File: config.mk
export PLATFORM = asap7
export DESIGN_NAME = hamming_encoder_stream
export DESIGN_NICKNAME = d
export VERILOG_FILES = /design/src/rtl/hamming_encoder_stream.sv
export SDC_FILE = /design/constraint.sdc
export NUM_CORES = 1
export LEC_CHECK = 0
export BUFFER_PORTS_ARGS = -buffer_cell BUFx2_ASAP7_75t_R
export CAP_MARGIN = 30
export CORE_ASPECT_RATIO = 1.25
export CORE_MARGIN = 1
export CORE_UTILIZATION = 40
export CORNER = TC
export DETAILED_ROUTE_END_ITERATION = 10
export GPL_ROUTABILITY_DRIVEN = 0
export MAX_ROUTING_LAYER = M5
export SETUP_SLACK_MARGIN = 50.0
export SLEW_MARGIN = 20
export SYNTH_ARGS = -nofsm -noshare
export SYNTH_HDL_FRONTEND = slang
export SYNTH_SLANG_ARGS = --single-unit
export TNS_END_PERCENT = 30
File: constraint.sdc
# times in ps, capacitances in fF
create_clock -name clk -period 826 [get_ports clk]
set_clock_uncertainty 10 [all_clocks]
set_input_delay 165.2 -clock clk [delete_from_list [all_inputs] [get_ports clk]]
set_output_delay 165.2 -clock clk [all_outputs]
set_load 5 [all_outputs]
File: src/rtl/hamming_encoder_stream.sv
// hamming_encoder_stream
//   Streaming Hamming encoder: K-bit data words in, N-bit codewords out, one
//   word per cycle sustained. A registered output stage plus a one-entry skid
//   buffer keeps in_ready independent of out_ready in the same cycle.
//   Codeword bit i carries Hamming position i+1. Power-of-two positions hold
//   parity bits p0..p(P-1); data fills the other positions in ascending order.
//
//   Build option: define HAMMING_SECDED_EN to append an overall even-parity
//   bit as msg[N-1] (SECDED extended code, N = 2**P). Undefined: N = 2**P-1.
//
// Parameters:
//   P  - number of Hamming parity bits (3..6)
//   CW - width of word_count
// Ports:
//   clk        - clock, rising edge
//   rst        - asynchronous active-high reset
//   in_data    - K-bit data word
//   in_valid   - in_data is valid
//   in_ready   - block accepts a word this cycle (registered, low during rst)
//   out_msg    - N-bit encoded codeword
//   out_valid  - out_msg is valid
//   out_ready  - downstream accepts out_msg
//   word_count - codewords accepted downstream, modulo 2**CW
module hamming_encoder_stream #(
    parameter int P  = 3,
    parameter int CW = 16,
    localparam int K = 2**P - P - 1,
`ifdef HAMMING_SECDED_EN
    localparam int N = 2**P
`else
    localparam int N = 2**P - 1
`endif
) (
    input  logic          clk,
    input  logic          rst,
    input  logic [K-1:0]  in_data,
    input  logic          in_valid,
    output logic          in_ready,
    output logic [N-1:0]  out_msg,
    output logic          out_valid,
    input  logic          out_ready,
    output logic [CW-1:0] word_count
);

    localparam int unsigned NB = 2**P - 1;

    typedef enum logic [1:0] {EMPTY, ONE, TWO} state_t;

    state_t        state_q, state_d;
    logic [N-1:0]  out_msg_q, out_msg_d;
    logic [N-1:0]  skid_q, skid_d;
    logic          out_valid_q, out_valid_d;
    logic          in_ready_q, in_ready_d;
    logic [CW-1:0] word_count_q, word_count_d;

    logic [K-1:0]  enc_data;
    logic [NB-1:0] base;
    logic [N-1:0]  enc_word;
    logic          par;
    int unsigned   di;
    logic          in_xfer, out_xfer;

    // Encoder. Data is gated by in_valid so an undriven in_data never
    // reaches the registers.
    always_comb begin
        enc_data = in_valid ? in_data : '0;
        base     = '0;
        di       = 0;
        for (int unsigned pos = 1; pos <= NB; pos++) begin
            if ((pos & (pos - 1)) != 0) begin
                base[pos-1] = enc_data[di];
                di          = di + 1;
            end
        end
        // Parity slots are still zero here, and no other power-of-two
        // position has bit j set, so each pj covers data bits only.
        for (int unsigned j = 0; j < P; j++) begin
            par = 1'b0;
            for (int unsigned pos = 1; pos <= NB; pos++) begin
                if (pos[j]) par = par ^ base[pos-1];
            end
            base[(1 << j) - 1] = par;
        end
`ifdef HAMMING_SECDED_EN
        enc_word = {^base, base};
`else
        enc_word = base;
`endif
    end

    assign in_xfer  = in_valid && in_ready_q;
    assign out_xfer = out_valid_q && out_ready;

    always_comb begin
        state_d      = state_q;
        out_msg_d    = out_msg_q;
        skid_d       = skid_q;
        word_count_d = word_count_q + CW'(out_xfer);
        unique case (state_q)
            EMPTY: begin
                if (in_xfer) begin
                    out_msg_d = enc_word;
                    state_d   = ONE;
                end
            end
            ONE: begin
                if (in_xfer && !out_xfer) begin
                    skid_d  = enc_word;
                    state_d = TWO;
                end else if (out_xfer && !in_xfer) begin
                    state_d = EMPTY;
                end else if (in_xfer && out_xfer) begin
                    out_msg_d = enc_word;
                end
            end
            TWO: begin
                if (out_xfer) begin
                    out_msg_d = skid_q;
                    state_d   = ONE;
                end
            end
            default: state_d = EMPTY;
        endcase
        out_valid_d = (state_d != EMPTY);
        in_ready_d  = (state_d != TWO);
    end

    always_ff @(posedge clk or posedge rst) begin
        if (rst) begin
            state_q      <= EMPTY;
            out_msg_q    <= '0;
            skid_q       <= '0;
            out_valid_q  <= 1'b0;
            in_ready_q   <= 1'b1;
            word_count_q <= '0;
        end else begin
            state_q      <= state_d;
            out_msg_q    <= out_msg_d;
            skid_q       <= skid_d;
            out_valid_q  <= out_valid_d;
            in_ready_q   <= in_ready_d;
            word_count_q <= word_count_d;
        end
    end

    assign in_ready   = in_ready_q && !rst;
    assign out_msg    = out_msg_q;
    assign out_valid  = out_valid_q;
    assign word_count = word_count_q;

endmodule

# After elaboration in Yosys (flattened, before gate mapping)
# Cells that the tools add are included.
# totals
register_bits,34
in_bits,8
elab_cells,47
# classes
n_addsub,1
n_eq_ne,8
mux,12
bitwise_logic,6
reduce_logical,14
# ops
cell,n
$mux 7,5
$pmux 7 s3,1
$add 16x1->16,1
$ne 2x2->1 const B,6
$mux 2,4
$logic_and 1x1->1,6
$pmux 2 s3,1
$reduce_and 6->1,1
$xor 1x1->1,6
$mux 4,1
$logic_not 1->1,3
$reduce_bool 3->1,1
$eq 2x1->1 const B,1
$eq 2x2->1 const B,1
$logic_not 2->1,1
$reduce_and 2->1,1
$reduce_bool 2->1,1

# Depth between registers and ports, before layout
# Gate-level depths: netlist (run 1).
# depth
ltp_word,7
mapped_depth,6

# Least setup slack after synthesis (run 1)
# Ideal clock, no wire load.
# synth_path
path_kind,input port to flip-flop
startpoint,input in_valid
endpoint,"register out_msg_q[0], in the netlist out_msg[0]"
arrival_ps,339.0
required_time_ps,796.1
slack_ps,457.1
cell_stages,6
n_path_buf,2
path_cell_list,BUFx3 INVx1 OR5x1 BUFx2 NAND3x1 AO21x1
# synth_between
elab_chain_cells,7
# synth_lines
element,line,rtl
start: declaration,37,"input logic in_valid,"
$mux 4,66,enc_data = in_valid ? in_data : '0;
$xor 1x1->1 (2 in a row),80,if (pos[j]) par = par ^ base[pos-1];
$mux 7,112,end else if (in_xfer && out_xfer) begin
$mux 7,110,end else if (out_xfer && !in_xfer) begin
$mux 7,107,if (in_xfer && !out_xfer) begin
$pmux 7 s3,99,unique case (state_q)
end signal: assignment,138,out_msg_q <= out_msg_d;
end: declaration,50,"logic [N-1:0] out_msg_q, out_msg_d;"
# Several ways; a longest one is shown, not always the timed one. The select of a mux whose other input is x is not followed.
# A chain may end at the register's enable or synchronous reset.

# Final worst setup path (run 1)
# layout_path
startpoint,input rst
endpoint,output in_ready
# layout_between
elab_chain_cells,2
# layout_lines
element,line,rtl
start: declaration,35,"input logic rst,"
$logic_not 1->1,146,assign in_ready = in_ready_q && !rst;
$logic_and 1x1->1,146,
end: declaration,38,"output logic in_ready,"
# Every way passes these cells.

==> results.md, run 1 <==
- Status: completed
- Max VDD drop: 0.00142 V
- Final Max Slew Viols: 0
- Clk pwr share: 13.7%
- Num rows: 33
- Final Critical Period: 396 ps
- Slew margin rel.: 67.8%
- Share of layout cells above drive strength 1: 29.7%
- Synth-to-Final Area Change: 22.5%
- Post-CTS Setup Inserts: 0
- Synthesized flop and latch total: 34
- DR vias: 1783
- Seq/Total Area, Yosys: 48.3%
- Port Buffers: 32
- CP arrival: 221 ps
- Post-layout power: 0.250 mW
- Post-DP HPWL: 361 um
- Critical path class: in2out
- Core ar.: 64.5 um2
- Dpl ws: 428 ps
- Largest net degree at the start of global routing: 35
- CTS buffer count: 5
- Final core occ: 50.7%
- Worst Path Max Fanout: 2
- Sequential share of power: 37.9%
- Worst-skew pair later-pin latency: 52 ps
- Filler cell count in the final layout: 361
- Setup Viol. Count Final: 0
- Inserted Diodes: 0
- Net Sw Frac: 41.8%
- Synth cell types: 25
- Routed wire length: 467 um
- Clock root cell: BUFx2
- Initial Util: 41.4%
- Grt total ovfl: 0
- Post-route ant nets: 0
- Fmax achieved: 2520 MHz
- Die area: 104 um2
- Drt drc: 0
- Fin nets: 256
- Sw power: 0.105 mW
- Vert. Die Dim: 11.1 um
- Synthesized instance count: 183
- Pint: 0.146 mW
- Drt first pass iters: 3
- Gr usage total: 7.68%
- Worst setup margin: 430 ps
- Worst-path clk slew: 32 ps
- Synth area leaders: DFFASRHQNx1 48%, XNOR2x2 9.6%, INVx1 5.4%, AOI21x1 4.4%, OR3x1 3.6%
- RSZ-0062 raised after global routing: false
- Setup TNS: 0 ps
- Top-Level Pins: 33
- Startpoint types: input port
- Hold Crit Class: reg2reg
- Hold Violations, Final: 0
- Worst-Margin Slew: 103 ps
- Largest area contributor in the netlist: DFFASRHQNx1
- Drt initial violations: 44
- Post-synthesis instance area: 26.7 um2
- Global-route wire length before repair: 780 um
- CP Capture Type: output pin
- Vias in the first global route: 1696
- Period utilisation layout: 48.0%
- Crit path required time: 651 ps
- Sink Count: 34
- Post-cts sizing count: 0
- Post-cts hold buffer count: 0
- PwrDens: 7660 mW/mm2
- Sequential Area: 12.9 um2
- DR WL/cell: 1.48 um
- Share of the synthesized area in the top cell type: 48.3%
- CTS H-tree lvls: 2
- Multi-input gate area: 11.6 um2
- Gate power share: 48.4%
- Mapped Avg Cell Area: 0.146 um2
- Vias per cell: 5.66
- Clock Path Buffers: 2
- Lkg Pwr: 19.5 nW
- DIE WIDTH: 9.31 um
- CTS tree: done
- Max_cap viols: 0
- Yosys warns: 1
metal layers:
| metal | wire, um | track usage (%) | vias to the layer above |
|---|---|---|---|
| M1 | - | - | 696 |
| M2 | 178 | 12.4 | 979 |
| M3 | 235 | 11.8 | 85 |
| M4 | 32 | 2.36 | 23 |
| M5 | 21 | 2.25 | 0 |
| M6 | 0 | - | 0 |
| M7 | 0 | - | - |
worst paths after layout:
| check | slack (ps) | end | depth (start not counted) | startpoint |
|---|---|---|---|---|
| worst max-delay path | 430 | in_ready | 3 | rst |
| worst min-delay path | 46 | skid_q[6]$_DFFE_PP0P_ | 1 | skid_q[6]$_DFFE_PP0P_ |
| worst max register to register | 515 | out_msg[1]$_DFFE_PP0P_ | 4 | state_q[1]$_DFF_PP0_ |
| worst min register to register | 46 | skid_q[6]$_DFFE_PP0P_ | 1 | skid_q[6]$_DFFE_PP0P_ |
| max in group asynchronous | 610 | in_ready_q$_DFF_PP1_ | 3 | rst |
| min in group asynchronous | 135 | word_count[11]$_DFF_PP0_ | 3 | rst |
cells in the mapped netlist:
| library cell | count |
|---|---|
| AO32x1 | 3 |
| XNOR2x1 | 2 |
| BUFx6f | 1 |
| INVx2 | 1 |
| AO221x1 | 1 |
| XNOR2x2 | 16 |
| TIEHIx1 | 1 |
| BUFx3 | 1 |
| BUFx2 | 6 |
| OR5x1 | 5 |
| NOR2x1 | 5 |
| AO21x1 | 7 |
| AND2x2 | 3 |
| OAI21x1 | 1 |
| AND4x1 | 7 |
| OR3x1 | 11 |
| DFFASRHQNx1 | 34 |
| OR4x1 | 6 |
| OA21x2 | 8 |
| NAND2x1 | 7 |
| INVx1 | 33 |
| AND3x1 | 8 |
| NAND3x1 | 1 |
| AOI21x1 | 10 |
| OR2x2 | 5 |
flip-flops by register name, indices dropped and copies added, names as in the netlist:
register    flops
in_ready_q      1
out_msg         7
out_valid       1
state_q         2
word_count     16
skid_q          7
kinds of logic (layout without fill, tap and decap cells):
group / Yosys count / count (layout) / synth area share (%)
simple gates: 58 / 58 / 20.5
other cells: 1 / 34 / 0.164
flops: 34 / 34 / 48.3
compound gates: 30 / 30 / 12.0
buf+inv: 42 / 75 / 8.13
xor+xnor: 18 / 18 / 10.9
worst max-delay path, cell delays in order:
cell	delay [ps]
BUFx2	17
NOR2x1	9
BUFx2	29
power groups by stage:
stage | Clock, mW | Combinational, mW | Sequential (mW)
2_1_floorplan | 0 | 0.103 | 0.0920
3_3_place_gp | 0 | 0.121 | 0.0966
3_5_place_dp | 0 | 0.122 | 0.0965
4_1_cts | 0.0347 | 0.122 | 0.0950
5_1_grt | 0.0366 | 0.127 | 0.0967
6_report | 0.0344 | 0.121 | 0.0948
through the flow:
step / hold slack, ps / area (um2) / cells
finish: 46.2 / 32.7 / 315
global route: 46.8 / 32.7 / 315
CTS: 46.2 / 32.7 / 315
detailed placement: 48.0 / 31.8 / 307
global placement: 47.7 / 31.8 / 307
floorplan: 45.8 / 28.2 / 216
cells in the final DEF (no fill, tap or decap):
cell	instances
INVx2	1
AND4x1	7
BUFx2	37
NAND2x1	7
TIEHIx1	34
AND3x1	8
OAI21x1	1
OR2x2	5
OR5x1	5
XNOR2x1	2
OR3x1	11
INVx1	33
XNOR2x2	16
NAND3x1	1
AOI21x1	10
OA21x2	8
AO21x1	7
DFFASRHQNx1	34
BUFx3	1
AO221x1	1
AO32x1	3
OR4x1	6
BUFx8	3
AND2x2	3
NOR2x1	5
layout make-up:
cell class / count / share of cell area, %
clock buffer: 8 / 2.72
inverter: 34 / 4.59
multi-input combinational: 106 / 35.5
sequential: 34 / 39.4
tap: 66 / 5.88
tie: 34 / 4.55
timing repair buffer: 33 / 7.40
Power figures use the tool's default switching activity.
==> run 2, diff against run 1 <==
clock period = 360 ps   (was 826 ps; I/O delays follow)
==> results.md, run 2 (synthesis gave the netlist of run 1 again) <==
- Worst-skew pair later-pin latency: 53 ps
- CP arrival: 322 ps
- Die area: 104 um2
- Pint: 0.331 mW
- Final Non-Filler Cells: 315
- Sequential share of power: 38.0%
- DR vias: 1803
- Dpl ws: 53.6 ps
- Period utilisation layout: 82.9%
- Synth-to-Final Area Change: 22.9%
- Max VDD drop: 0.00251 V
- Gate power share: 48.9%
- Worst hold-check slack: 40.4 ps
- Post-DP Area: 31.9 um2
- # placed instances: 307
- Lkg Pwr: 19.6 nW
- Status: completed
- CP bufs+invs: 1
- Port Buffers: 32
- Crit-path max cell delay: 85 ps
- Post-layout power: 0.573 mW
- CTS tree: done
- DR WL/cell: 1.48 um
- DIE WIDTH: 9.31 um
- Crit path launch: state_q[1]$_DFF_PP0_
- Largest register FFs: 16
- Final core occ: 50.9%
- Hold Crit Class: in2async
- Gr usage total: 7.52%
- Max_cap viols: 0
- Worst path cell trace: INVx1, OR4x1, NAND3x2, AO21x1
- Sink Count: 34
- Top-Level Pins: 33
- Fmax achieved: 3350 MHz
- Grt total ovfl: 0
- Core ar.: 64.5 um2
- Global-route wire length before repair: 760 um
- CP max stage cell: DFFASRHQNx1
- Critical path class: reg2reg
- Setup Viol. Count Final: 0
- Worst Path Max Fanout: 10
- Num rows: 33
- Drt initial violations: 37
- Net Sw Frac: 42.2%
- Worst-path clk slew: 34 ps
- Reg2reg setup slack: 62 ps
- Most frequent cells in the layout: 38 x BUFx2, 34 x DFFASRHQNx1, 34 x TIEHIx1, 33 x INVx1, 16 x XNOR2x2
- Clk pwr share: 13.1%
- PwrDens: 17500 mW/mm2
- Vert. Die Dim: 11.1 um
- Hold Violations, Final: 0
- Worst setup margin: 61.6 ps
- Routed wire length: 466 um
- Drt first pass iters: 2
- Share of layout cells above drive strength 1: 30.1%
- Sw power: 0.242 mW
- Final Max Slew Viols: 0
- CTS H-tree lvls: 2
- Vias in the first global route: 1691
- Inserted Diodes: 0
- Post-route ant nets: 0
- Final Critical Period: 298 ps
- Vias per cell: 5.72
- Post-CTS Setup Inserts: 0
- CTS buffer count: 5
- Largest net degree at the start of global routing: 20
- Clock Path Buffers: 2
- Post-DP HPWL: 365 um
- RSZ-0062 raised after global routing: false
- Final Cell Area: 32.8 um2
- Worst-Margin Slew: 146 ps
- Initial Util: 41.4%
- Most common cell after layout, fill and taps aside: BUFx2
- Clock root cell: BUFx2
- Startpoint types: flip-flop
- Crit path required time: 384 ps
- Drt drc: 0
- Fin nets: 256
- RR Startpoint: state_q[1]$_DFF_PP0_
- Slew margin rel.: 54.3%
- CP Capture Type: flip-flop
- Crit-path leading delay family: simple AND/OR/NAND/NOR gates
- Setup TNS: 0 ps
[run 2: area by class of cell]
type                       count  area (um2)
clock buffer                   8       0.816
inverter                      34        1.50
fill                         360        31.6
sequential                    34        12.9
multi-input combinational    106        11.7
timing repair buffer          33        2.48
tie                           34        1.49
tap                           66        1.92
[run 2: path summary, 6_finish.rpt]
kind,to,cells after the start
max reg2reg,out_msg[0]$_DFFE_PP0P_,4
min,word_count[6]$_DFF_PP0_,2
max in group asynchronous,out_msg[5]$_DFFE_PP0P_,3
min in group clk,in_ready_q$_DFF_PP1_,3
min reg2reg,skid_q[6]$_DFFE_PP0P_,1
max,out_msg[0]$_DFFE_PP0P_,4
[run 2: power groups by stage]
stage	sequential, mW	clock (mW)	combinational, mW
global route	0.222	0.0794	0.294
detailed placement	0.222	0	0.280
finish	0.218	0.0750	0.280
floorplan	0.211	0	0.237
CTS	0.218	0.0750	0.280
global placement	0.222	0	0.279
[run 2: timing repair]
| item | 4_1_cts | 5_1_grt |
|---|---|---|
| setup endpoints to repair | 0 | 3 |
| resized for setup | 0 | 1 |
| hold buffers | 0 | 0 |
[run 2: routing by layer]
| layer | global-route usage, % | wire [um] |
|---|---|---|
| M2 | 12.7 | 186 |
| M3 | 11.3 | 225 |
| M4 | 1.77 | 32 |
| M5 | 2.54 | 21 |
| M6 | - | 0 |
| M7 | - | 0 |
==> run 3, diff against run 2 <==
clock period = 255 ps   (was 360 ps; I/O delays follow)
==> results.md, run 3 (synthesis gave the netlist of run 1 again) <==
- Most frequent cells in the layout: 47 x BUFx3, 34 x DFFASRHQNx1, 34 x TIEHIx1, 19 x INVx1
- CP arrival: 282 ps
- Sink Count: 34
- Vert. Die Dim: 11.1 um
- Drt first pass iters: 3
- Post-layout power: 0.998 mW
- PwrDens: 26200 mW/mm2
- Port Buffers: 32
- Sequential share of power: 28.6%
- Fin nets: 296
- Worst-path clk slew: 32 ps
- RSZ-0062 raised after global routing: true
- Worst-Margin Slew: 69.3 ps
- Core ar.: 64.5 um2
- Gr usage total: 8.50%
- Setup Viol. Count Final: 2
- Status: finished, violations left
- Clk pwr share: 10.5%
- Worst setup margin: -2.12 ps
- CTS tree: done
- DR vias: 1971
- Most common cell after layout, fill and taps aside: BUFx3
- Crit path launch: word_count[2]$_DFF_PP0_
- CTS buffer count: 5
- Largest net degree at the start of global routing: 20
- DR WL/cell: 1.43 um
- Initial Util: 41.4%
- Inserted Diodes: 0
- Post-DP HPWL: 396 um
- Worst-skew pair later-pin latency: 52 ps
- Synth-to-Final Area Change: 42.6%
- Crit path required time: 280 ps
- # placed instances: 332
- Die area: 104 um2
- Final Non-Filler Cells: 355
- Gate power share: 60.9%
- Worst setup path end: word_count[13]$_DFF_PP0_
- Clock Path Buffers: 2
- Period utilisation layout: 101%
- RR Startpoint: word_count[2]$_DFF_PP0_
- Reg2reg setup slack: -2 ps
- Num rows: 33
- CP Capture Type: flip-flop
- Clock root cell: BUFx2
- Post-route ant nets: 0
- Reg-to-Reg End: word_count[13]$_DFF_PP0_
- Final Max Slew Viols: 0
- Critical path class: reg2reg
- Slew margin rel.: 78.4%
- Lkg Pwr: 27.8 nW
- Drt drc: 0
- Max VDD drop: 0.00433 V
- Startpoint types: flip-flop
- Top-Level Pins: 33
- Final Critical Period: 257 ps
- Hold Crit Class: in2async
- Net Sw Frac: 38.7%
- Pint: 0.612 mW
- Sw power: 0.386 mW
- Largest register FFs: 16
- Dpl ws: -12.8 ps
- CTS H-tree lvls: 2
- Drt initial violations: 32
- Fmax achieved: 3890 MHz
- Global-route wire length before repair: 876 um
- Violated checks: negative setup slack
- Share of layout cells above drive strength 1: 45.7%
- Worst Path Max Fanout: 5
- Max_cap viols: 0
- Routed wire length: 509 um
- Vias per cell: 5.55
- Worst reg2reg path depth: 4
- Hold Violations, Final: 0
- Vias in the first global route: 1943
- DIE WIDTH: 9.31 um
- Grt total ovfl: 0
run 3: cell types whose count changed in the layout (fill, tap and decap cells not counted), sizes merged:
| cell | delta |
|---|---|
| BUF | +40 |
run 3: routing by layer:
layer  share of wire, %  wire (um)  GRT usage (%)
M2                   36        184           14.0
M3                   53        269           13.6
M4                  6.9         35           1.81
M5                  3.9         20           2.29
M6                    0          0              -
M7                    0          0              -
run 3: worst min-delay path by stage:
stage	slack, ps	from	endpoint	cells after the start
floorplan	46	skid_q[6]$_DFFE_PP0P_	skid_q[6]$_DFFE_PP0P_	1
global placement	48	skid_q[4]$_DFFE_PP0P_	skid_q[4]$_DFFE_PP0P_	1
detailed placement	48	skid_q[4]$_DFFE_PP0P_	skid_q[4]$_DFFE_PP0P_	1
CTS	16	rst	state_q[1]$_DFF_PP0_	3
global route	15	rst	state_q[1]$_DFF_PP0_	3
finish	16	rst	state_q[1]$_DFF_PP0_	3
run 3: repair_timing:
item	CTS	global route
resized for setup	72	2
hold buffers	1	0
hold endpoints to repair	1	0
setup endpoints to repair	57	55
pin swaps	25	16
gates cloned	0	0
setup buffers	9	5
run 3: power by group through the flow:
stage | registers (mW) | logic, mW | clock network, mW
floorplan | 0.299 | 0.342 | 0
global placement | 0.294 | 0.477 | 0
detailed placement | 0.295 | 0.479 | 0
CTS | 0.287 | 0.587 | 0.106
global route | 0.290 | 0.634 | 0.112
finish | 0.286 | 0.607 | 0.105
run 3: through the flow:
stage	setup TNS [ps]	instance area (um2)	hold slack, ps	utilization (%)
CTS	-2.21	37.5	16.4	58.1
detailed placement	-37.1	34.2	48.0	53.0
global placement	-11.4	34.2	47.7	53.0
floorplan	-65.3	28.4	45.8	-
finish	-2.20	38.1	16.4	59.1
global route	-39.6	38.1	14.9	59.1
run 3: critical path, stage by stage (launching register included):
cell and delay [ps]:
DFFASRHQNx1 71, OR4x1 39, OR5x1 53, OR5x1 53, XNOR2x1 14
run 3: final cells by class:
class	instances	area (um2)
clock buffer	8	0.816
fill	356	26.4
inverter	34	1.81
multi-input combinational	106	12.0
sequential	34	12.9
tap	66	1.92
tie	34	1.49
timing repair buffer	73	7.17
